This design was run with modified .lib files in place of the original ASAP7 PDK's. Gate delays, capacitances and power were changed (see the excerpt below), so these are not the results of the original ASAP7. The PDK's .lef, .gds and wire RC files are unchanged.

--- config.mk ---
export PLATFORM = asap7
export DESIGN_NAME = fft_bitrev_loader_flat
export DESIGN_NICKNAME = d
export VERILOG_FILES = /design/src/rtl/fft_bitrev_loader_pkg.sv /design/src/rtl/fft_bitrev_loader_if.sv /design/src/rtl/fft_pingpong_ram.sv /design/src/rtl/fft_bitrev_loader.sv /design/src/flat_wrapper.sv
export SDC_FILE = /design/constraint.sdc
export NUM_CORES = 1
export LEC_CHECK = 0
export BC_NLDM_LIB_FILES = /design/modified/asap7sc7p5t_AO_RVT_FF_nldm_211120.lib /design/modified/asap7sc7p5t_INVBUF_RVT_FF_nldm_220122.lib /design/modified/asap7sc7p5t_OA_RVT_FF_nldm_211120.lib /design/modified/asap7sc7p5t_SIMPLE_RVT_FF_nldm_211120.lib /design/modified/asap7sc7p5t_SEQ_RVT_FF_nldm_220123.lib
export BUFFER_PORTS_ARGS = -buffer_cell BUFx2_ASAP7_75t_R
export CAP_MARGIN = 20
export CELL_PAD_IN_SITES_DETAIL_PLACEMENT = 1
export CELL_PAD_IN_SITES_GLOBAL_PLACEMENT = 2
export CORE_MARGIN = 1
export CORE_UTILIZATION = 42
export CORNER = BC
export CTS_BUF_LIST = BUFx16f_ASAP7_75t_R
export DETAILED_ROUTE_END_ITERATION = 16
export PLACE_DENSITY = 0.86
export SLEW_MARGIN = 10
export SYNTH_ARGS = -nofsm -noshare
export SYNTH_HDL_FRONTEND = slang
export SYNTH_SLANG_ARGS = --single-unit
--- constraint.sdc ---
# times in ps, capacitances in fF
create_clock -name clk -period 873 [get_ports clk]
set_input_delay 87.3 -clock clk [delete_from_list [all_inputs] [get_ports clk]]
set_output_delay 87.3 -clock clk [all_outputs]
set_load 1 [all_outputs]
--- src/rtl/fft_bitrev_loader_pkg.sv ---
// Shared definitions for the FFT front end: default sizes, frame length and
// the bit-reversal index helper used by the loader (and by later FFT stages).
package fft_bitrev_loader_pkg;

    localparam int DATA_W_DEFAULT = 16;
    localparam int LOG2N_DEFAULT  = 3;
    localparam int BITREV_MAX_W   = 16;

    // Frame length N = 2^log2n.
    function automatic int frame_len(input int log2n);
        return 1 << log2n;
    endfunction

    // Reverse the low nbits bits of idx; bits above nbits come back as zero.
    function automatic logic [BITREV_MAX_W-1:0] bitrev(
        input logic [BITREV_MAX_W-1:0] idx,
        input int                      nbits
    );
        logic [BITREV_MAX_W-1:0] result;
        result = '0;
        for (int i = 0; i < BITREV_MAX_W; i++) begin
            if (i < nbits) begin
                result[i] = idx[nbits-1-i];
            end
        end
        return result;
    endfunction

endpackage

--- src/rtl/fft_bitrev_loader_if.sv ---
// Sample streams around the bit-reverse loader: natural-order input stream
// from upstream and bit-reversed output stream towards the FFT pipeline.
interface fft_bitrev_loader_if
    import fft_bitrev_loader_pkg::*;
#(
    parameter int DATA_W = DATA_W_DEFAULT
);

    logic              in_valid;
    logic              in_ready;
    logic [DATA_W-1:0] in_re;
    logic [DATA_W-1:0] in_im;

    logic              out_valid;
    logic              out_ready;
    logic [DATA_W-1:0] out_re;
    logic [DATA_W-1:0] out_im;
    logic              out_last;
    logic              out_bank;

    // Source/sink side: drives input samples, accepts reordered samples.
    modport master (
        output in_valid, in_re, in_im, out_ready,
        input  in_ready, out_valid, out_re, out_im, out_last, out_bank
    );

    // Loader side.
    modport slave (
        input  in_valid, in_re, in_im, out_ready,
        output in_ready, out_valid, out_re, out_im, out_last, out_bank
    );

endinterface

--- src/rtl/fft_pingpong_ram.sv ---
// Two-bank sample store: one synchronous write port, one combinational read
// port. Address MSB selects the bank. No reset so it maps onto plain RAM.
module fft_pingpong_ram #(
    parameter int WORD_W = 32,
    parameter int ADDR_W = 4
) (
    input  logic              clk,
    input  logic              wr_en,
    input  logic [ADDR_W-1:0] wr_addr,
    input  logic [WORD_W-1:0] wr_data,
    input  logic [ADDR_W-1:0] rd_addr,
    output logic [WORD_W-1:0] rd_data
);

    localparam int DEPTH = 1 << ADDR_W;

    logic [WORD_W-1:0] mem [0:DEPTH-1];

    // Write the accepted sample into its slot on the clock edge.
    always_ff @(posedge clk) begin
        if (wr_en) begin
            mem[wr_addr] <= wr_data;
        end
    end

    assign rd_data = mem[rd_addr];

endmodule

--- src/rtl/fft_bitrev_loader.sv ---
// Bit-reverse reorder stage in front of the radix-2 DIT FFT. Frames arrive in
// natural order into one bank while the other bank drains in bit-reversed
// order through a single output register.
module fft_bitrev_loader
    import fft_bitrev_loader_pkg::*;
#(
    parameter int DATA_W = DATA_W_DEFAULT,
    parameter int LOG2N  = LOG2N_DEFAULT
) (
    input  logic               clk,
    input  logic               rst_n,
    fft_bitrev_loader_if.slave bus
);

    localparam int             N        = frame_len(LOG2N);
    localparam logic [LOG2N-1:0] LAST_IDX = LOG2N'(N - 1);

    logic             wr_bank;
    logic             rd_bank;
    logic [LOG2N-1:0] wr_ptr;
    logic [LOG2N-1:0] rd_ptr;
    logic [1:0]       full;
    logic [1:0]       full_next;

    logic             wr_fire;
    logic             wr_last;
    logic             rd_advance;
    logic             rd_fire;
    logic             rd_last;
    logic [LOG2N-1:0] rd_idx;

    logic [LOG2N:0]    wr_addr;
    logic [LOG2N:0]    rd_addr;
    logic [2*DATA_W-1:0] wr_data;
    logic [2*DATA_W-1:0] rd_data;

    // A bank being written is accepted only while it is not waiting to drain.
    assign bus.in_ready = ~full[wr_bank];
    assign wr_fire      = bus.in_valid & ~full[wr_bank];
    assign wr_last      = (wr_ptr == LAST_IDX);

    // The output register may take a new sample when empty or being consumed.
    assign rd_advance = ~bus.out_valid | bus.out_ready;
    assign rd_fire    = rd_advance & full[rd_bank];
    assign rd_last    = (rd_ptr == LAST_IDX);
    assign rd_idx     = LOG2N'(bitrev(BITREV_MAX_W'(rd_ptr), LOG2N));

    assign wr_addr = {wr_bank, wr_ptr};
    assign wr_data = {bus.in_re, bus.in_im};
    assign rd_addr = {rd_bank, rd_idx};

    fft_pingpong_ram #(
        .WORD_W (2 * DATA_W),
        .ADDR_W (LOG2N + 1)
    ) u_ram (
        .clk     (clk),
        .wr_en   (wr_fire),
        .wr_addr (wr_addr),
        .wr_data (wr_data),
        .rd_addr (rd_addr),
        .rd_data (rd_data)
    );

    // Full flags: completing a frame marks its bank full, loading its last
    // element releases the draining bank; the two banks never collide because
    // a bank is written only while empty and released only while full.
    always_comb begin
        full_next = full;
        if (wr_fire && wr_last) begin
            full_next[wr_bank] = 1'b1;
        end
        if (rd_fire && rd_last) begin
            full_next[rd_bank] = 1'b0;
        end
    end

    // Register the bank-full flags.
    always_ff @(posedge clk or negedge rst_n) begin
        if (!rst_n) begin
            full <= 2'b00;
        end else begin
            full <= full_next;
        end
    end

    // Write pointer and bank: step per accepted sample, swap banks at frame end.
    always_ff @(posedge clk or negedge rst_n) begin
        if (!rst_n) begin
            wr_ptr  <= '0;
            wr_bank <= 1'b0;
        end else if (wr_fire) begin
            wr_ptr <= wr_ptr + 1'b1;
            if (wr_last) begin
                wr_bank <= ~wr_bank;
            end
        end
    end

    // Read pointer and bank: step per loaded sample, swap banks after the last.
    always_ff @(posedge clk or negedge rst_n) begin
        if (!rst_n) begin
            rd_ptr  <= '0;
            rd_bank <= 1'b0;
        end else if (rd_fire) begin
            rd_ptr <= rd_ptr + 1'b1;
            if (rd_last) begin
                rd_bank <= ~rd_bank;
            end
        end
    end

    // Output register: load the next bit-reversed sample or go idle holding data.
    always_ff @(posedge clk or negedge rst_n) begin
        if (!rst_n) begin
            bus.out_valid <= 1'b0;
            bus.out_re    <= '0;
            bus.out_im    <= '0;
            bus.out_last  <= 1'b0;
            bus.out_bank  <= 1'b0;
        end else if (rd_advance) begin
            if (full[rd_bank]) begin
                bus.out_valid <= 1'b1;
                bus.out_re    <= rd_data[2*DATA_W-1:DATA_W];
                bus.out_im    <= rd_data[DATA_W-1:0];
                bus.out_last  <= rd_last;
                bus.out_bank  <= rd_bank;
            end else begin
                bus.out_valid <= 1'b0;
            end
        end
    end

endmodule
--- src/flat_wrapper.sv ---
// flat-port wrapper written by rule: the top's interface ports become plain ports
module fft_bitrev_loader_flat import fft_bitrev_loader_pkg::*;
#(
    parameter int DATA_W = DATA_W_DEFAULT,
    parameter int LOG2N  = LOG2N_DEFAULT
)
  (clk, rst_n, bus_in_valid, bus_in_re, bus_in_im, bus_out_ready, bus_in_ready, bus_out_valid, bus_out_re, bus_out_im, bus_out_last, bus_out_bank);
  fft_bitrev_loader_if #(.DATA_W(DATA_W)) bus_i ();
  input  logic clk;
  input  logic rst_n;
  input wire logic [$bits(bus_i.in_valid)-1:0] bus_in_valid;
  input wire logic [$bits(bus_i.in_re)-1:0] bus_in_re;
  input wire logic [$bits(bus_i.in_im)-1:0] bus_in_im;
  input wire logic [$bits(bus_i.out_ready)-1:0] bus_out_ready;
  output wire logic [$bits(bus_i.in_ready)-1:0] bus_in_ready;
  output wire logic [$bits(bus_i.out_valid)-1:0] bus_out_valid;
  output wire logic [$bits(bus_i.out_re)-1:0] bus_out_re;
  output wire logic [$bits(bus_i.out_im)-1:0] bus_out_im;
  output wire logic [$bits(bus_i.out_last)-1:0] bus_out_last;
  output wire logic [$bits(bus_i.out_bank)-1:0] bus_out_bank;
  assign bus_i.in_valid = bus_in_valid;
  assign bus_i.in_re = bus_in_re;
  assign bus_i.in_im = bus_in_im;
  assign bus_i.out_ready = bus_out_ready;
  assign bus_in_ready = bus_i.in_ready;
  assign bus_out_valid = bus_i.out_valid;
  assign bus_out_re = bus_i.out_re;
  assign bus_out_im = bus_i.out_im;
  assign bus_out_last = bus_i.out_last;
  assign bus_out_bank = bus_i.out_bank;
  fft_bitrev_loader #(.DATA_W(DATA_W), .LOG2N(LOG2N)) u_core (.clk(clk), .rst_n(rst_n), .bus(bus_i));
endmodule
--- asap7_excerpts/config.mk ---
# Some lines of asap7/config.mk
# The design's config.mk overrides what is set with ?=.
export DONT_USE_CELLS          = *x1p*_ASAP7* *xp*_ASAP7*
export DONT_USE_CELLS          += SDF* ICG*
export IO_PLACER_H             ?= M4
export IO_PLACER_V             ?= M5
export MIN_ROUTING_LAYER       ?= M2
export MIN_CLK_ROUTING_LAYER   ?= M4
export MAX_ROUTING_LAYER       ?= M7
--- asap7_excerpts/tech.lef ---
# Some lines of asap7/lef/asap7_tech_1x_201209.lef
LAYER M2
  TYPE ROUTING ;
  DIRECTION HORIZONTAL ;
  WIDTH 0.018 ;
  PITCH 0.045 0.036 ;
END M2
LAYER M3
  TYPE ROUTING ;
  DIRECTION VERTICAL ;
  PITCH 0.036 ;
  WIDTH 0.018 ;
END M3
LAYER M4
  TYPE ROUTING ;
  DIRECTION HORIZONTAL ;
  PITCH 0.048 ;
  WIDTH 0.024 ;
END M4
LAYER M5
  TYPE ROUTING ;
  DIRECTION VERTICAL ;
  PITCH 0.048 ;
  WIDTH 0.024 ;
END M5
LAYER M6
  TYPE ROUTING ;
  DIRECTION HORIZONTAL ;
  PITCH 0.064 ;
  WIDTH 0.032 ;
END M6
LAYER M7
  TYPE ROUTING ;
  DIRECTION VERTICAL ;
  PITCH 0.064 ;
  WIDTH 0.032 ;
  TYPE ROUTING ;
  DIRECTION VERTICAL ;
END M7
# Some lines of asap7/lef/asap7sc7p5t_28_R_1x_220121a.lef
SITE asap7sc7p5t
  CLASS CORE ;
  SIZE 0.054 BY 0.270 ;
END asap7sc7p5t
--- asap7_excerpts/setRC.tcl ---
# Some lines of asap7/setRC.tcl
# kohm/um and fF/um, for estimates until the routed wires are extracted.
set_layer_rc -layer M2 -resistance 4.62311E-02 -capacitance 1.84542E-01
set_layer_rc -layer M3 -resistance 3.63251E-02 -capacitance 1.53955E-01
set_layer_rc -layer M4 -resistance 2.03083E-02 -capacitance 1.89434E-01
set_layer_rc -layer M5 -resistance 1.93005E-02 -capacitance 1.71593E-01
set_layer_rc -layer M6 -resistance 1.18619E-02 -capacitance 1.76146E-01
set_layer_rc -layer M7 -resistance 1.25311E-02 -capacitance 1.47030E-01
set_wire_rc -signal -resistance 3.23151E-02 -capacitance 1.73323E-01
set_wire_rc -clock -resistance 5.13971E-02 -capacitance 1.44549E-01
--- asap7_excerpts/modified/cells.lib ---
/* modified .lib: these are not the original PDK's values */
/* Excerpt of the modified library that the flow read. Cells: for some kinds of gate, the type with
   the most instances after synthesis of run 1. It also covers part of the worst setup path after
   layout of run 1. Delay tables are given for some arcs of that path, cut to the rows and columns
   near its slews and loads. Of an arc's conditions, only those that set its delay on the path are
   kept. The other tables are samples, cut to their first index points. All files have the units and
   conditions of the first. Everything else is left out. */
/* /design/modified/asap7sc7p5t_AO_RVT_FF_nldm_211120.lib (modified) */
library (asap7sc7p5t_AO_RVT_FF_nldm_211120) {
  delay_model : table_lookup;
  capacitive_load_unit (1,ff);
  leakage_power_unit : "1pW";
  time_unit : "1ps";
  voltage_unit : "1V";
  nom_voltage : 0.77;
  lu_table_template (delay_template_7x7_x1) {
    variable_1 : input_net_transition;
    variable_2 : total_output_net_capacitance;
  }
  power_lut_template (power_template_7x7_x1) {
    variable_1 : input_transition_time;
    variable_2 : total_output_net_capacitance;
  }
  cell (AO21x1_ASAP7_75t_R) {
    area : 0.08748;
    leakage_power () {
      value : 76.274;
    }
    pin (Y) {
      direction : output;
      function : "(A1 * A2) + (B)";
      internal_power () {
        related_pin : "B";
        when : "(!A1 * !A2)";
        rise_power (power_template_7x7_x1) {
          index_1 ("5, 10");
          index_2 ("0.72, 1.44, 2.88");
          values ( \
            "0.0959135, 0.100426, 0.104339", \
            "0.0913081, 0.0950211, 0.0990713" \
          );
        }
      }
    }
    pin (A1) {
      direction : input;
      capacitance : 0.626208;
      rise_capacitance : 0.626208;
      fall_capacitance : 0.617713;
    }
    pin (A2) {
      direction : input;
      capacitance : 0.640515;
      rise_capacitance : 0.640515;
      fall_capacitance : 0.640341;
    }
    pin (B) {
      direction : input;
      capacitance : 0.640808;
      rise_capacitance : 0.633086;
      fall_capacitance : 0.640808;
    }
  }
  cell (AO221x1_ASAP7_75t_R) {
    area : 0.1458;
    pin (Y) {
      direction : output;
      function : "(A1 * A2) + (B1 * B2) + (C)";
      timing () {
        related_pin : "B1";
        timing_sense : positive_unate;
        timing_type : combinational;
        when : "(A1 * !A2 * B2 * !C)";
        cell_fall (delay_template_7x7_x1) {
          index_1 ("10, 20");
          index_2 ("0.72, 1.44");
          values ( \
            "28.6469, 32.2738", \
            "32.6359, 36.2327" \
          );
        }
      }
    }
    pin (A1) {
      direction : input;
      capacitance : 0.529642;
      rise_capacitance : 0.522049;
      fall_capacitance : 0.529642;
    }
    pin (A2) {
      direction : input;
      capacitance : 0.495114;
      rise_capacitance : 0.492242;
      fall_capacitance : 0.495114;
    }
    pin (B1) {
      direction : input;
      capacitance : 0.576139;
      rise_capacitance : 0.576125;
      fall_capacitance : 0.576139;
    }
    pin (B2) {
      direction : input;
      capacitance : 0.542962;
      rise_capacitance : 0.542962;
      fall_capacitance : 0.537836;
    }
    pin (C) {
      direction : input;
      capacitance : 0.539756;
      rise_capacitance : 0.531955;
      fall_capacitance : 0.539756;
    }
  }
  cell (AO33x2_ASAP7_75t_R) {
    area : 0.1458;
    pin (Y) {
      direction : output;
      function : "(A1 * A2 * A3) + (B1 * B2 * B3)";
      timing () {
        related_pin : "B3";
        timing_sense : positive_unate;
        timing_type : combinational;
        when : "(A1 * A2 * !A3 * B1 * B2)";
        cell_fall (delay_template_7x7_x1) {
          index_1 ("80, 160, 320");
          index_2 ("1.44, 2.88");
          values ( \
            "73.2933, 77.788", \
            "95.4518, 100.37", \
            "127.954, 133.489" \
          );
        }
      }
    }
    pin (A1) {
      direction : input;
      capacitance : 0.551311;
      rise_capacitance : 0.546369;
      fall_capacitance : 0.551311;
    }
    pin (A2) {
      direction : input;
      capacitance : 0.486285;
      rise_capacitance : 0.486285;
      fall_capacitance : 0.48357;
    }
    pin (A3) {
      direction : input;
      capacitance : 0.520036;
      rise_capacitance : 0.520036;
      fall_capacitance : 0.516549;
    }
    pin (B1) {
      direction : input;
      capacitance : 0.585155;
      rise_capacitance : 0.584742;
      fall_capacitance : 0.585155;
    }
    pin (B2) {
      direction : input;
      capacitance : 0.526303;
      rise_capacitance : 0.526303;
      fall_capacitance : 0.519384;
    }
    pin (B3) {
      direction : input;
      capacitance : 0.547899;
      rise_capacitance : 0.547899;
      fall_capacitance : 0.540124;
    }
  }
}
/* /design/modified/asap7sc7p5t_INVBUF_RVT_FF_nldm_220122.lib (modified) */
library (asap7sc7p5t_INVBUF_RVT_FF_nldm_211120) {
  lu_table_template (delay_template_7x7_x1) {
    variable_1 : input_net_transition;
    variable_2 : total_output_net_capacitance;
  }
  cell (BUFx2_ASAP7_75t_R) {
    area : 0.0729;
    leakage_power () {
      value : 80.8901;
    }
    pin (Y) {
      direction : output;
      function : "A";
      timing () {
        related_pin : "A";
        timing_sense : positive_unate;
        timing_type : combinational;
        cell_rise (delay_template_7x7_x1) {
          index_1 ("5, 10, 20");
          index_2 ("1.44, 2.88, 5.76");
          values ( \
            "24.511, 28.9285, 36.7616", \
            "27.4562, 31.8624, 39.7003", \
            "32.6757, 37.0544, 44.8724" \
          );
        }
      }
    }
    pin (A) {
      direction : input;
      capacitance : 0.877104;
      rise_capacitance : 0.877104;
      fall_capacitance : 0.876593;
    }
  }
  cell (INVx1_ASAP7_75t_R) {
    area : 0.04374;
    leakage_power () {
      value : 25.4406;
    }
    pin (Y) {
      direction : output;
      function : "!A";
    }
    pin (A) {
      direction : input;
      capacitance : 0.854645;
      rise_capacitance : 0.854598;
      fall_capacitance : 0.854645;
    }
  }
  cell (INVx2_ASAP7_75t_R) {
    area : 0.05832;
    pin (Y) {
      direction : output;
      function : "!A";
      timing () {
        related_pin : "A";
        timing_sense : negative_unate;
        timing_type : combinational;
        cell_fall (delay_template_7x7_x1) {
          index_1 ("160, 320");
          index_2 ("11.52, 23.04, 46.08");
          values ( \
            "67.3763, 102.181, 154.636", \
            "86.4533, 133.328, 202.526" \
          );
        }
      }
    }
    pin (A) {
      direction : input;
      capacitance : 1.65056;
      rise_capacitance : 1.64936;
      fall_capacitance : 1.65056;
    }
  }
}
/* /design/modified/asap7sc7p5t_OA_RVT_FF_nldm_211120.lib (modified) */
library (asap7sc7p5t_OA_RVT_FF_nldm_211120) {
  lu_table_template (delay_template_7x7_x1) {
    variable_1 : input_net_transition;
    variable_2 : total_output_net_capacitance;
  }
  cell (OA211x2_ASAP7_75t_R) {
    area : 0.11664;
    leakage_power () {
      value : 85.6986;
    }
    pin (Y) {
      direction : output;
      function : "(A1 * B * C) + (A2 * B * C)";
      timing () {
        related_pin : "A1";
        timing_sense : positive_unate;
        timing_type : combinational;
        cell_rise (delay_template_7x7_x1) {
          index_1 ("5, 10, 20");
          index_2 ("1.44, 2.88");
          values ( \
            "21.4885, 24.6903", \
            "23.0644, 26.1599", \
            "26.0984, 29.2691" \
          );
        }
      }
    }
    pin (A1) {
      direction : input;
      capacitance : 0.568224;
      rise_capacitance : 0.563471;
      fall_capacitance : 0.568224;
    }
    pin (A2) {
      direction : input;
      capacitance : 0.59894;
      rise_capacitance : 0.59857;
      fall_capacitance : 0.59894;
    }
    pin (B) {
      direction : input;
      capacitance : 0.458868;
      rise_capacitance : 0.458868;
      fall_capacitance : 0.451806;
    }
    pin (C) {
      direction : input;
      capacitance : 0.469624;
      rise_capacitance : 0.469624;
      fall_capacitance : 0.461099;
    }
  }
}
/* /design/modified/asap7sc7p5t_SIMPLE_RVT_FF_nldm_211120.lib (modified) */
library (asap7sc7p5t_SIMPLE_RVT_FF_nldm_250407) {
  lu_table_template (delay_template_7x7) {
    variable_1 : input_net_transition;
    variable_2 : total_output_net_capacitance;
  }
  power_lut_template (power_template_7x7) {
    variable_1 : input_transition_time;
    variable_2 : total_output_net_capacitance;
  }
  cell (AND2x2_ASAP7_75t_R) {
    area : 0.08748;
    cell_leakage_power : 116.979;
    leakage_power () {
      value : 116.979;
    }
    pin (Y) {
      direction : output;
      function : "(A * B)";
      timing () {
        related_pin : "A";
        timing_sense : positive_unate;
        timing_type : combinational;
        cell_fall (delay_template_7x7) {
          index_1 ("160, 320");
          index_2 ("23.04, 46.08, 92.16");
          values ( \
            "90.7313, 124.782, 192.786", \
            "113.071, 146.963, 214.89" \
          );
        }
      }
    }
    pin (A) {
      direction : input;
      capacitance : 0.644701;
      rise_capacitance : 0.644701;
      fall_capacitance : 0.631829;
    }
    pin (B) {
      direction : input;
      capacitance : 0.657793;
      rise_capacitance : 0.656798;
      fall_capacitance : 0.657793;
    }
  }
  cell (NAND2x1_ASAP7_75t_R) {
    area : 0.08748;
    cell_leakage_power : 75.2135;
    leakage_power () {
      value : 75.2135;
    }
    pin (Y) {
      direction : output;
      function : "(!A) + (!B)";
      timing () {
        related_pin : "A";
        timing_sense : negative_unate;
        timing_type : combinational;
        cell_rise (delay_template_7x7) {
          index_1 ("5, 10, 20");
          index_2 ("0.72, 1.44");
          values ( \
            "12.7181, 16.0018", \
            "15.4061, 18.7094", \
            "20.1627, 24.0931" \
          );
        }
      }
    }
    pin (A) {
      direction : input;
      capacitance : 1.5861;
      rise_capacitance : 1.5861;
      fall_capacitance : 1.53661;
    }
    pin (B) {
      direction : input;
      capacitance : 1.58841;
      rise_capacitance : 1.58604;
      fall_capacitance : 1.58841;
    }
  }
  cell (NOR2x1_ASAP7_75t_R) {
    area : 0.08748;
    cell_leakage_power : 48.6253;
    leakage_power () {
      value : 48.6253;
    }
    pin (Y) {
      direction : output;
      function : "(!A * !B)";
      timing () {
        related_pin : "A";
        timing_sense : negative_unate;
        timing_type : combinational;
        cell_rise (delay_template_7x7) {
          index_1 ("5, 10");
          index_2 ("0.72, 1.44, 2.88");
          values ( \
            "9.33562, 11.9348, 17.0185", \
            "11.0125, 13.6947, 18.8038" \
          );
        }
      }
      internal_power () {
        related_pin : "B";
        rise_power (power_template_7x7) {
          index_1 ("5, 10");
          index_2 ("0.72, 1.44, 2.88");
          values ( \
            "0.670194, 0.685682, 0.698139", \
            "0.652973, 0.665818, 0.682745" \
          );
        }
      }
    }
    pin (A) {
      direction : input;
      capacitance : 1.29643;
      rise_capacitance : 1.25277;
      fall_capacitance : 1.29643;
    }
    pin (B) {
      direction : input;
      capacitance : 1.31399;
      rise_capacitance : 1.31399;
      fall_capacitance : 1.31165;
    }
  }
  cell (OR3x1_ASAP7_75t_R) {
    area : 0.08748;
    cell_leakage_power : 59.7015;
    leakage_power () {
      value : 59.7015;
    }
    pin (Y) {
      direction : output;
      function : "(A) + (B) + (C)";
      timing () {
        related_pin : "A";
        timing_sense : positive_unate;
        timing_type : combinational;
        cell_fall (delay_template_7x7) {
          index_1 ("5, 10, 20, 40");
          index_2 ("0.72, 1.44");
          values ( \
            "36.8982, 42.1552", \
            "39.4227, 44.6601", \
            "45.2619, 50.495", \
            "54.3931, 59.8036" \
          );
        }
      }
    }
    pin (A) {
      direction : input;
      capacitance : 0.758286;
      rise_capacitance : 0.758286;
      fall_capacitance : 0.756862;
    }
    pin (B) {
      direction : input;
      capacitance : 0.711297;
      rise_capacitance : 0.697694;
      fall_capacitance : 0.711297;
    }
    pin (C) {
      direction : input;
      capacitance : 0.749671;
      rise_capacitance : 0.734469;
      fall_capacitance : 0.749671;
    }
  }
  cell (TIEHIx1_ASAP7_75t_R) {
    area : 0.04374;
    cell_leakage_power : 1.11565;
    leakage_power () {
      value : 1.11565;
    }
    pin (H) {
      direction : output;
      function : "1";
    }
  }
  cell (XNOR2x2_ASAP7_75t_R) {
    area : 0.16038;
    cell_leakage_power : 185.238;
    leakage_power () {
      value : 185.238;
    }
    pin (Y) {
      direction : output;
      function : "(A * B) + (!A * !B)";
      timing () {
        related_pin : "A";
        timing_sense : non_unate;
        timing_type : combinational;
        cell_rise (delay_template_7x7) {
          index_1 ("5, 10");
          index_2 ("1.44, 2.88");
          values ( \
            "42.0927, 46.6955", \
            "44.4381, 49.0519" \
          );
        }
      }
    }
    pin (A) {
      direction : input;
      capacitance : 1.30951;
      rise_capacitance : 1.30175;
      fall_capacitance : 1.30951;
    }
    pin (B) {
      direction : input;
      capacitance : 1.22735;
      rise_capacitance : 1.22735;
      fall_capacitance : 1.11104;
    }
  }
}
/* /design/modified/asap7sc7p5t_SEQ_RVT_FF_nldm_220123.lib (modified) */
library (asap7sc7p5t_SEQ_RVT_FF_nldm_220123) {
  lu_table_template (delay_template_7x7) {
    variable_1 : input_net_transition;
    variable_2 : total_output_net_capacitance;
  }
  power_lut_template (passive_power_template_7x1) {
    variable_1 : input_transition_time;
  }
  cell (DFFASRHQNx1_ASAP7_75t_R) {
    area : 0.37908;
    pin (QN) {
      direction : output;
      function : "IQN";
      timing () {
        related_pin : "CLK";
        timing_sense : non_unate;
        timing_type : rising_edge;
        cell_rise (delay_template_7x7) {
          index_1 ("20, 40, 80");
          index_2 ("11.52, 23.04, 46.08");
          values ( \
            "87.4538, 122.472, 191.701", \
            "91.9237, 126.964, 196.081", \
            "97.7941, 132.76, 202.068" \
          );
        }
      }
    }
    pin (CLK) {
      direction : input;
      capacitance : 0.754728;
      rise_capacitance : 0.754728;
      fall_capacitance : 0.754437;
    }
    pin (D) {
      direction : input;
      capacitance : 0.935144;
      rise_capacitance : 0.935144;
      fall_capacitance : 0.930767;
    }
    pin (RESETN) {
      direction : input;
      capacitance : 1.20436;
      rise_capacitance : 1.20436;
      fall_capacitance : 1.20045;
    }
    pin (SETN) {
      direction : input;
      capacitance : 1.74669;
      rise_capacitance : 1.74316;
      fall_capacitance : 1.74669;
    }
    ff (IQN,IQNN) {
      clear : "!SETN";
      clocked_on : "CLK";
      next_state : "!D";
      preset : "!RESETN";
    }
  }
  cell (DFFHQNx1_ASAP7_75t_R) {
    area : 0.2916;
    leakage_power () {
      value : 141.656;
    }
    pin (QN) {
      direction : output;
      function : "IQN";
    }
    pin (CLK) {
      direction : input;
      capacitance : 0.783015;
      rise_capacitance : 0.776174;
      fall_capacitance : 0.783015;
      internal_power () {
        when : "(!D * !QN)";
        fall_power (passive_power_template_7x1) {
          index_1 ("5, 10");
          values ( \
            "0.912422, 0.905057" \
          );
        }
      }
    }
    pin (D) {
      direction : input;
      capacitance : 0.932025;
      rise_capacitance : 0.932025;
      fall_capacitance : 0.928884;
    }
    ff (IQN,IQNN) {
      clocked_on : "CLK";
      next_state : "!D";
    }
  }
}
(results with the modified .lib)
* Word level (Yosys, flattened, before mapping)
Memory sizes are Yosys's and may differ from the RTL's. A register that Yosys moved wholly into a read port is not among the register bits. Cells that the tools add are included.
Operators by class: $add $sub $neg 2, bitwise logic cells 10, order comparisons 4, muxes and demuxes 13, multipliers 0, eq/ne operators 2, shift operators 0, div/mod/pow operators 0, reductions and logical operators 8
Operators with widths (count):
- $mux 1 | 9
- $add 3x1->3 const B | 2
- $eq 3x3->1 const B | 2
- $reduce_and 2->1 | 3
- $logic_and 1x1->1 | 4
- $lt 1x2->1 const B | 2
- $mux 2 | 2
- $not 1->1 | 4
- $and 1x1->1 | 2
- $and 2x2->2 | 1
- $demux 1 s1 | 2
- $ge 1x1->1 const B | 2
- $not 2->2 | 1
- $or 2x2->2 | 1
- $logic_not 1->1 | 1
- $or 1x1->1 | 1
Storage, ports and cells: register bits after elaboration 13, memories kept 1, bits of input ports 36, memory bits (read-only) 0, latch bits 0, RAM bits 512
Memory list:
- u_core.u_ram.mem | depth 16, bits a word 32, rd ports 1, clocked after memory_dff 1, write ports 1, line fft_pingpong_ram.sv:17 | logic [WORD_W-1:0] mem [0:DEPTH-1];

* Logic depth before layout (Yosys ltp)
Gate-level depths: netlist of run 1.
word-level depth 8, mapped depth 8, gate-level depth less buffers 5

* Modules after synthesis
From an unflattened synthesis of run 1, not the netlist that was laid out.
Second synthesis, totals: cells, all modules 2867, area total of the unflattened synthesis 368.451 µm²
Modules (own cells, without submodules):
- fft_pingpong_ram | instances 1, sequential area each 149.299 µm², cells each 2671, area each 339.335 µm²
- fft_bitrev_loader | instances 1, sequential area each 17.059 µm², cells each 196, area each 29.116 µm²

* Worst setup path before layout of run 1
Ideal clock, no wire load.
path kind reg-to-reg, start point register u_core.wr_ptr[2], end point memory u_core.u_ram.mem[15][14], setup time 13.1 ps, arrival 336.3 ps, setup slack 523.6 ps, stages on the path, launching flop included 8, cells stage by stage DFFASRHQNx1 INVx1 AND4x1 AND2x2 BUFx3 BUFx2 NOR2x1 AO21x1
RTL lines:
- start, declared | line fft_bitrev_loader.sv:20 | logic [LOG2N-1:0] wr_ptr;
- start signal, assigned | line fft_bitrev_loader.sv:92 | wr_ptr <= wr_ptr + 1'b1;
- end, declared | line fft_pingpong_ram.sv:17
No word-level cell before the write port.

* The excerpt's cells in the synthesized netlist of run 1
Instances and area:
- DFFHQNx1 | count 512, total area 149.299 µm²
- AO21x1 | count 486, total area 42.515 µm²
- NOR2x1 | count 451, total area 39.453 µm²
- NAND2x1 | count 349, total area 30.531 µm²
- INVx1 | count 241, total area 10.541 µm²
- BUFx2 | count 205, total area 14.944 µm²
- OA211x2 | count 194, total area 22.628 µm²
- OR3x1 | count 96, total area 8.398 µm²
- AND2x2 | count 49, total area 4.287 µm²
- DFFASRHQNx1 | count 45, total area 17.059 µm²
- AO221x1 | count 33, total area 4.811 µm²
- AO33x2 | count 31, total area 4.520 µm²
- XNOR2x2 | count 6, total area 0.962 µm²
- TIEHIx1 | count 1, total area 0.044 µm²
- other types (14) | count 127, total area 12.408 µm²
- total | count 2826, total area 362.400 µm²

* Slew, load and delay along the final worst setup path of run 1
Extracted parasitics: loads include the wires, and delays are computed at the effective capacitance, not at the whole load.
Launch: path kind reg-to-reg, clock arrival at the launching flip-flop 145.5 ps
Arcs:
- DFFASRHQNx1 | timing arc CLK->QN, edge in and out rise->rise, input wire delay 0.0 ps, input transition 37.1 ps, fanout 26, output load 30.69 fF, cell delay 147.3 ps, arrival at the output 292.8 ps
- INVx2 | timing arc A->Y, edge in and out rise->fall, input wire delay 5.7 ps, input transition 224.3 ps, fanout 36, output load 36.34 fF, cell delay 144.9 ps, arrival at the output 443.4 ps
- AND2x2 | timing arc A->Y, edge in and out fall->fall, input wire delay 2.7 ps, input transition 217.7 ps, fanout 32, output load 37.39 fF, cell delay 114.0 ps, arrival at the output 560.0 ps
- AO33x2 | timing arc B3->Y, edge in and out fall->fall, input wire delay 14.9 ps, input transition 142.4 ps, fanout 1, output load 0.91 fF, cell delay 88.8 ps, arrival at the output 663.7 ps
- OR3x1 | timing arc A->Y, edge in and out fall->fall, input wire delay 0.1 ps, input transition 18.5 ps, fanout 1, output load 0.70 fF, cell delay 44.2 ps, arrival at the output 708.0 ps
- AO221x1 | timing arc B1->Y, edge in and out fall->fall, input wire delay 0.1 ps, input transition 17.1 ps, fanout 1, output load 1.00 fF, cell delay 32.9 ps, arrival at the output 740.9 ps
At the end point: arrival 741.0 ps, required time 1006.2 ps, setup slack 265.2 ps

(results with the modified .lib)
==> impl_results.md, run 1 <==
* Port buffer count at 71
* Count leader, synth: DFFHQNx1
* Worst Path Buf+Inv at 1
* Final Instance Area at 375 µm²
* Post-Syn Area at 362 µm²
* Vias in the first global route at 23100
* Area of the die at 984 µm²
* Cell Count, Final, Fillers Out at 3084
* IO Pins at 72
* Inst Count DP at 3001
* Core Area at 855 µm²
* Post-synth top cells: DFFHQNx1, AO21x1, NOR2x1, NAND2x1, INVx1
* VDD IR max at 4.80 mV
* Die W at 31.4 µm
* Initial Util at 0.424
* Sink Count at 557
* XOR/XNOR share of the synthesized area at 0.00266
* H-tree Lvls at 1
* CP Capture Type: register
* Skew-Pair Late Insertion Delay at 148 ps
* Area Overhead vs Synth at 3.52%
* Worst Skew at 20.0 ps
* Max Fclk at 1.65 GHz
* Crit-path max FO at 36
* Worst-margin pin slew at 255 ps
* Min Hold Slack at 14.7 ps
* R2R depth at 5
* Number of setup violations in the final report at 0
* Worst-path clk slew at 38 ps
* Synthesized instance count at 2826
* WL final at 8380 µm
* CP delay by family, top: simple AND/OR/NAND/NOR gates
* Diode count at 0
* Status: completed
* Simple-gate share of the synthesized area at 0.240
* Largest net degree at the start of global routing at 116
* Via/cell ratio at 7.85
* Clock buffer depth at 3
* CP Cell Sequence: INVx2 > AND2x2 > AO33x2 > OR3x1 > AO221x1
* Synthesized area per cell at 0.128 µm²
* CTS root buffer: BUFx16f
* Total iterations of the first detailed-routing run at 5
* Post-synthesis share of cell area spent on full adders, half adders and majority gates at 0
* Cell Pwr Density at 15900 nW/µm²
* Post-route clock period utilization at 0.696
* Final setup TNS at 0 ps
* FP Rows at 108
* Final min period at 608 ps
* Largest family of logic cells by synthesized area: simple AND/OR/NAND/NOR gates
* CP Data Arrival Time at 741 ps
* Synth Warn # at 1
* Compound-cell area share of the yosys netlist at 0.217
* # Max-Cap Violations at 0
* Leakage power at 210 nW
* Register area share after synthesis at 0.459
* Layout cell share with drive strength beyond 1 at 0.181
* Startpoint class of the critical path: register
* First-pass GRT wire length at 12700 µm
* All-Layer GR Usage at 0.100
* Post_cts resized at 0
* Placed instance area at 363 µm²
* Wire per inst at 2.72 µm
* Grt ovf at 0
* Final ANT Viol Nets at 0
* CTS tree: built
* Async set-reset flop share out of synthesis at 0.0808
* Cell taking the most area after synthesis: DFFHQNx1
* Worst hold path type: primary input to register
* Worst path depth at 5
* Hold Path Stages at 4
* Slew headroom at 0.204
* Critical Path RT at 1006 ps
* DRC viols at 0
* Synth cell types at 28
* Post-synth top area share at 0.412
* WS Path Type: register to register
* RSZ-0062 raised after global routing: false
* Final hold vios at 0
* GPL Wtd Cong at 0.545
* Ys flop type: DFFHQNx1
* Main area contributors after synthesis: DFFHQNx1, AO21x1, NOR2x1
* Max-slew violations at 0
* # nets final at 2831
* Critical Path Max Stage Delay at 147 ps
* Slowest cell on crit path: DFFASRHQNx1
* Post-detail-place hpwl at 4800 µm
* Yosys reg bits at 557
* Total CTS buffers at 25
* Initial DRC count at 598
* Via count at 24200
* Die Y at 31.4 µm
==> state kept, by name, summed over array words and instances (netlist names) <==
register,cells
u_core.wr_ptr,3
u_core.bus.out_bank,1
u_core.bus.out_valid,1
u_core.full,2
u_core.rd_ptr,3
u_core.wr_bank,1
u_core.bus.out_last,1
u_core.bus.out_im,16
u_core.u_ram.mem,512
u_core.rd_bank,1
u_core.bus.out_re,16
==> layout make-up <==
type	instances	area, µm²
repair buffers	142	11.7
flip-flops and latches	557	166
fillers	5210	480
clock buffers	25	8.02
inverters	242	10.8
clock inverters	20	1.60
well taps	271	7.90
multi-input cells	1782	167
tie cells	45	1.97
==> cell families (layout without fill, tap and decap cells) <==
group	after synthesis	count (layout)
buffers and inverters	486	429
DFF	557	557
and+or+nand+nor	992	992
xor gates and xnor gates	6	6
AOI/OAI and AO/OA	784	784
other	1	45
==> repair_timing <==
item | in CTS | in global routing
hold endpoints to repair | 255 | 0
setup buffers | 0 | 0
hold buffers | 38 | 0
==> report_power, final <==
group	switching (mW)	internal, mW	total (mW)
Combinational	1.16	1.19	2.34
Sequential	0.506	2.34	2.85
Clock	0.473	0.315	0.788
Total	2.14	3.84	5.98
==> per-layer routing <==
layer,vias up,global-route usage,share of wire,wire (µm)
M7,-,0,0,0
M6,0,0,0,0
M5,2,0.0110,0.016,134
M4,115,0.0112,0.069,576
M3,1002,0.219,0.51,4250
M2,13900,0.240,0.41,3420
M1,9190,-,-,-
==> stage by stage <==
step            util  power [mW]  setup slack (ps)
2_1_floorplan      -        4.94               524
3_3_place_gp   0.424        5.19               295
3_5_place_dp   0.424        5.23               286
4_1_cts        0.439        5.98               277
5_1_grt        0.439        6.15               255
6_report       0.439        5.98               265
==> final timing paths <==
path,to,slack [ps],from
hold reg to reg,u_core.bus.out_bank,52,u_core.bus.out_bank
hold / removal,u_core.wr_ptr[0],15,bus_in_valid
min in group asynchronous,u_core.bus.out_im[14],32,rst_n
setup / recovery,u_core.bus.out_re[1],265,u_core.rd_ptr[2]
max in group asynchronous,u_core.bus.out_re[11],673,rst_n
setup reg to reg,u_core.bus.out_re[1],265,u_core.rd_ptr[2]
==> cells in the final DEF (no fill, tap or decap), drive strengths merged, types with 4 or more instances in the layout <==
cell,count
TIEHI,45
XNOR2,6
AOI21,4
AO33,31
NAND2,349
OA211,194
INV,262
OA21,31
OR3,96
AO221,33
AO21,486
AND3,41
NOR2,451
BUF,167
AND2,49
DFFASRHQN,45
DFFHQN,512
==> tightest hold or removal path, stage by stage <==
cell	delay, ps
BUFx2	22
BUFx2	42
AOI21x1	17
NOR2x1	13
No activity file was read; power rests on OpenSTA's default activity.
==> run 2: changes to the inputs <==
- ABC_AREA: default -> 1
- CORE_UTILIZATION: 42 -> 38
- PLACE_DENSITY: 0.86 -> 0.82
- clock period: 873 -> 522 ps (I/O delays scaled with it)
(results with the modified .lib)
==> impl_results.md, run 2 <==
* Status: completed
* Grt ovf at 0 (unchanged)
* Core Area at 1060 µm² (+23%)
* Cell Pwr Density at 26300 nW/µm² (+65%)
* Layout cell share with drive strength beyond 1 at 0.183 (+0.00235)
* Wire per inst at 3.05 µm (+12%)
* Skew-Pair Late Insertion Delay at 147 ps (about the same)
* Reg with most FFs: u_core.u_ram.mem
* Commonest cells after routing, fill and taps aside: OAI21x1, AO21x1, DFFHQNx1, NOR2x1, INVx1
* Die W at 34.6 µm (+10%)
* Sink Count at 557 (unchanged)
* Die Y at 34.6 µm (+10%)
* Register area share after synthesis at 0.412 (-0.0471)
* Post-Syn Area at 404 µm² (+11%)
* H-tree Lvls at 1 (unchanged)
* DRC viols at 0 (unchanged)
* Post-detail-place hpwl at 6600 µm (+38%)
* Fillers at 6451 (+24%)
* Area of the die at 1200 µm² (+22%)
* # nets final at 3275 (+16%)
* Final min period at 462 ps (-146 ps)
* WL final at 10900 µm (+30%)
* Total iterations of the first detailed-routing run at 4 (-1)
* Synth Warn # at 1 (unchanged)
* FP Rows at 120 (+11%)
* Crit-path max FO at 80 (+120%)
* Vias in the first global route at 26100 (+13%)
* Max-slew violations at 0 (unchanged)
* Placed instance area at 410 µm² (+13%)
* Worst hold path type: primary input to register
* Area Overhead vs Synth at 5.41%
* Hold Startpoint: bus_out_ready
* Ys flop type: DFFHQNx1
* Slew headroom at 0.146 (-0.0588)
* Initial DRC count at 456 (-24%)
* Startpoint class of the critical path: register
* Worst-margin pin slew at 273 ps (+18.8 ps)
* Critical Path RT at 645 ps (-361 ps)
* CTS tree: built
* CP Capture Type: register
* Hold EP: u_core.bus.out_valid
* Final hold vios at 0 (unchanged)
* Worst Skew at 18.4 ps (-1.60 ps)
* Final ANT Viol Nets at 0 (unchanged)
* Count leader, synth: OAI21x1
* Reg-to-reg endpoint: u_core.u_ram.mem[2][7]
* Worst-path clk slew at 40 ps (about the same)
* R2R depth at 6 (+1)
* Total CTS buffers at 25 (unchanged)
* Final setup TNS at 0 ps (unchanged)
* Post_cts resized at 0 (unchanged)
* GPL Wtd Cong at 0.557 (+2.1%)
* Async set-reset flop share out of synthesis at 0.0808 (unchanged)
* Critical Path Max Stage Delay at 77 ps (-70 ps)
* Final Instance Area at 426 µm² (+13%)
* Number of setup violations in the final report at 0 (unchanged)
* Synthesized area per cell at 0.126 µm² (-1.6%)
* All-Layer GR Usage at 0.107 (+0.00683)
* IO Pins at 72 (unchanged)
* VDD IR max at 10.7 mV (+120%)
* Diode count at 0 (unchanged)
* Post-synth top area share at 0.370 (-0.0423)
* Power, Total at 11.2 mW (+87%)
* Slowest cell on crit path: DFFASRHQNx1
* Largest net degree at the start of global routing at 81 (-30%)
* Yosys reg bits at 557 (unchanged)
* FF-to-FF setup slack at 60 ps (-205 ps)
* Most common cell after layout, fill and taps aside: OAI21x1
* WS Path Type: register to register
* RSZ-0062 raised after global routing: false
* Main area contributors after synthesis: DFFHQNx1, OAI21x1, AO21x1
* Max Fclk at 2.17 GHz (+32%)
* CTS root buffer: BUFx16f
* Synth cell types at 23 (-18%)
* Leakage power at 235 nW (+12%)
* Max reg flops at 512 (unchanged)
* Most frequent cell on the critical path: OAI21x1
* Via/cell ratio at 8.17 (+4.1%)
* CP Data Arrival Time at 584 ps (-157 ps)
* Initial Util at 0.383 (-0.0411)
* Post-route clock period utilization at 0.884 (+0.188)
* CP Cell Sequence: AND2x2 > OAI21x1 > NOR2x2 > BUFx6f > AO21x1 > OAI21x1
* Synthesized instance count at 3201 (+13%)
* First-pass GRT wire length at 16000 µm (+26%)
* Finished Core Util at 0.403 (-0.0353)
* Post-synth top cells: OAI21x1, AO21x1, DFFHQNx1, NOR2x1, INVx1
* # Max-Cap Violations at 0 (unchanged)
* Largest regs: u_core.u_ram.mem (512), u_core.bus.out_im (16), u_core.bus.out_re (16)
* Via count at 29100 (+20%)
* Hold Path Stages at 6 (+2)
* Reg2reg start: u_core.wr_bank
* Port buffer count at 71 (unchanged)
* Min Hold Slack at 12.5 ps (-2.13 ps)
* Cell taking the most area after synthesis: DFFHQNx1
* Clock buffer depth at 3 (unchanged)
==> run 2: repair_timing <==
item                      in CTS  in global routing
hold endpoints to repair     436                  0
setup buffers                  0                  0
hold buffers                  73                  0
==> run 2: where the power goes <==
part	switching (mW)	internal, mW
Sequential	0.505	3.92
Clock	0.806	0.542
Combinational	3.26	2.17
Total	4.57	6.63
==> run 2: area by class of cell <==
cell class                      count  area [µm²]  share of cell area
Multi-Input combinational cell   2076         204               0.479
Clock inverter                     19        1.69             0.00397
Tap cell                          301        8.78              0.0206
Timing Repair Buffer              237        21.3              0.0501
Tie cell                           45        1.97             0.00462
Clock buffer                       26        8.34              0.0196
Inverter                          297        13.3              0.0313
Sequential cell                   557         166               0.391
==> run 2: worst max-delay path, delay by kind of cell, from the launching register on <==
kind	cells	cell delay, ps
buffers and inverters	1	72
AO/OA/AOI/OAI	3	130
flip-flops	1	77
AND/OR/NAND/NOR	2	81
==> run 2: routing by layer <==
metal  wire (µm)  part of all wire  global-route usage
M7             0                 0                   0
M2          4590              0.42               0.275
M6             0                 0                   0
M3          5270              0.48               0.220
M5           115             0.011             0.00896
M4           895             0.082              0.0145
==> run 2: per-stage QoR <==
stage	cells	setup slack [ps]
floorplan	3245	168
detailed placement	3440	93.8
global route	3558	56.3
finish	3558	60.4
CTS	3558	77.6
global placement	3440	97.6
==> run 2: cell families (layout without fill, tap and decap cells) <==
family | after synthesis | after routing | share of synthesized area
buf+inv | 567 | 579 | 0.0838
flops | 557 | 557 | 0.412
simple gates | 724 | 724 | 0.158
compound gates | 1348 | 1348 | 0.345
other cells | 1 | 45 | 0.000108
xor+xnor | 4 | 4 | 0.00159
==> run 2: worst max path at each step <==
stage / startpoint / endpoint
4_1_cts: u_core.wr_bank / u_core.u_ram.mem[5][22]
3_5_place_dp: u_core.wr_bank / u_core.u_ram.mem[5][26]
5_1_grt: u_core.wr_bank / u_core.u_ram.mem[5][21]
6_report: u_core.wr_bank / u_core.u_ram.mem[2][7]
3_3_place_gp: u_core.wr_bank / u_core.u_ram.mem[6][5]
2_1_floorplan: u_core.wr_bank / u_core.u_ram.mem[12][11]
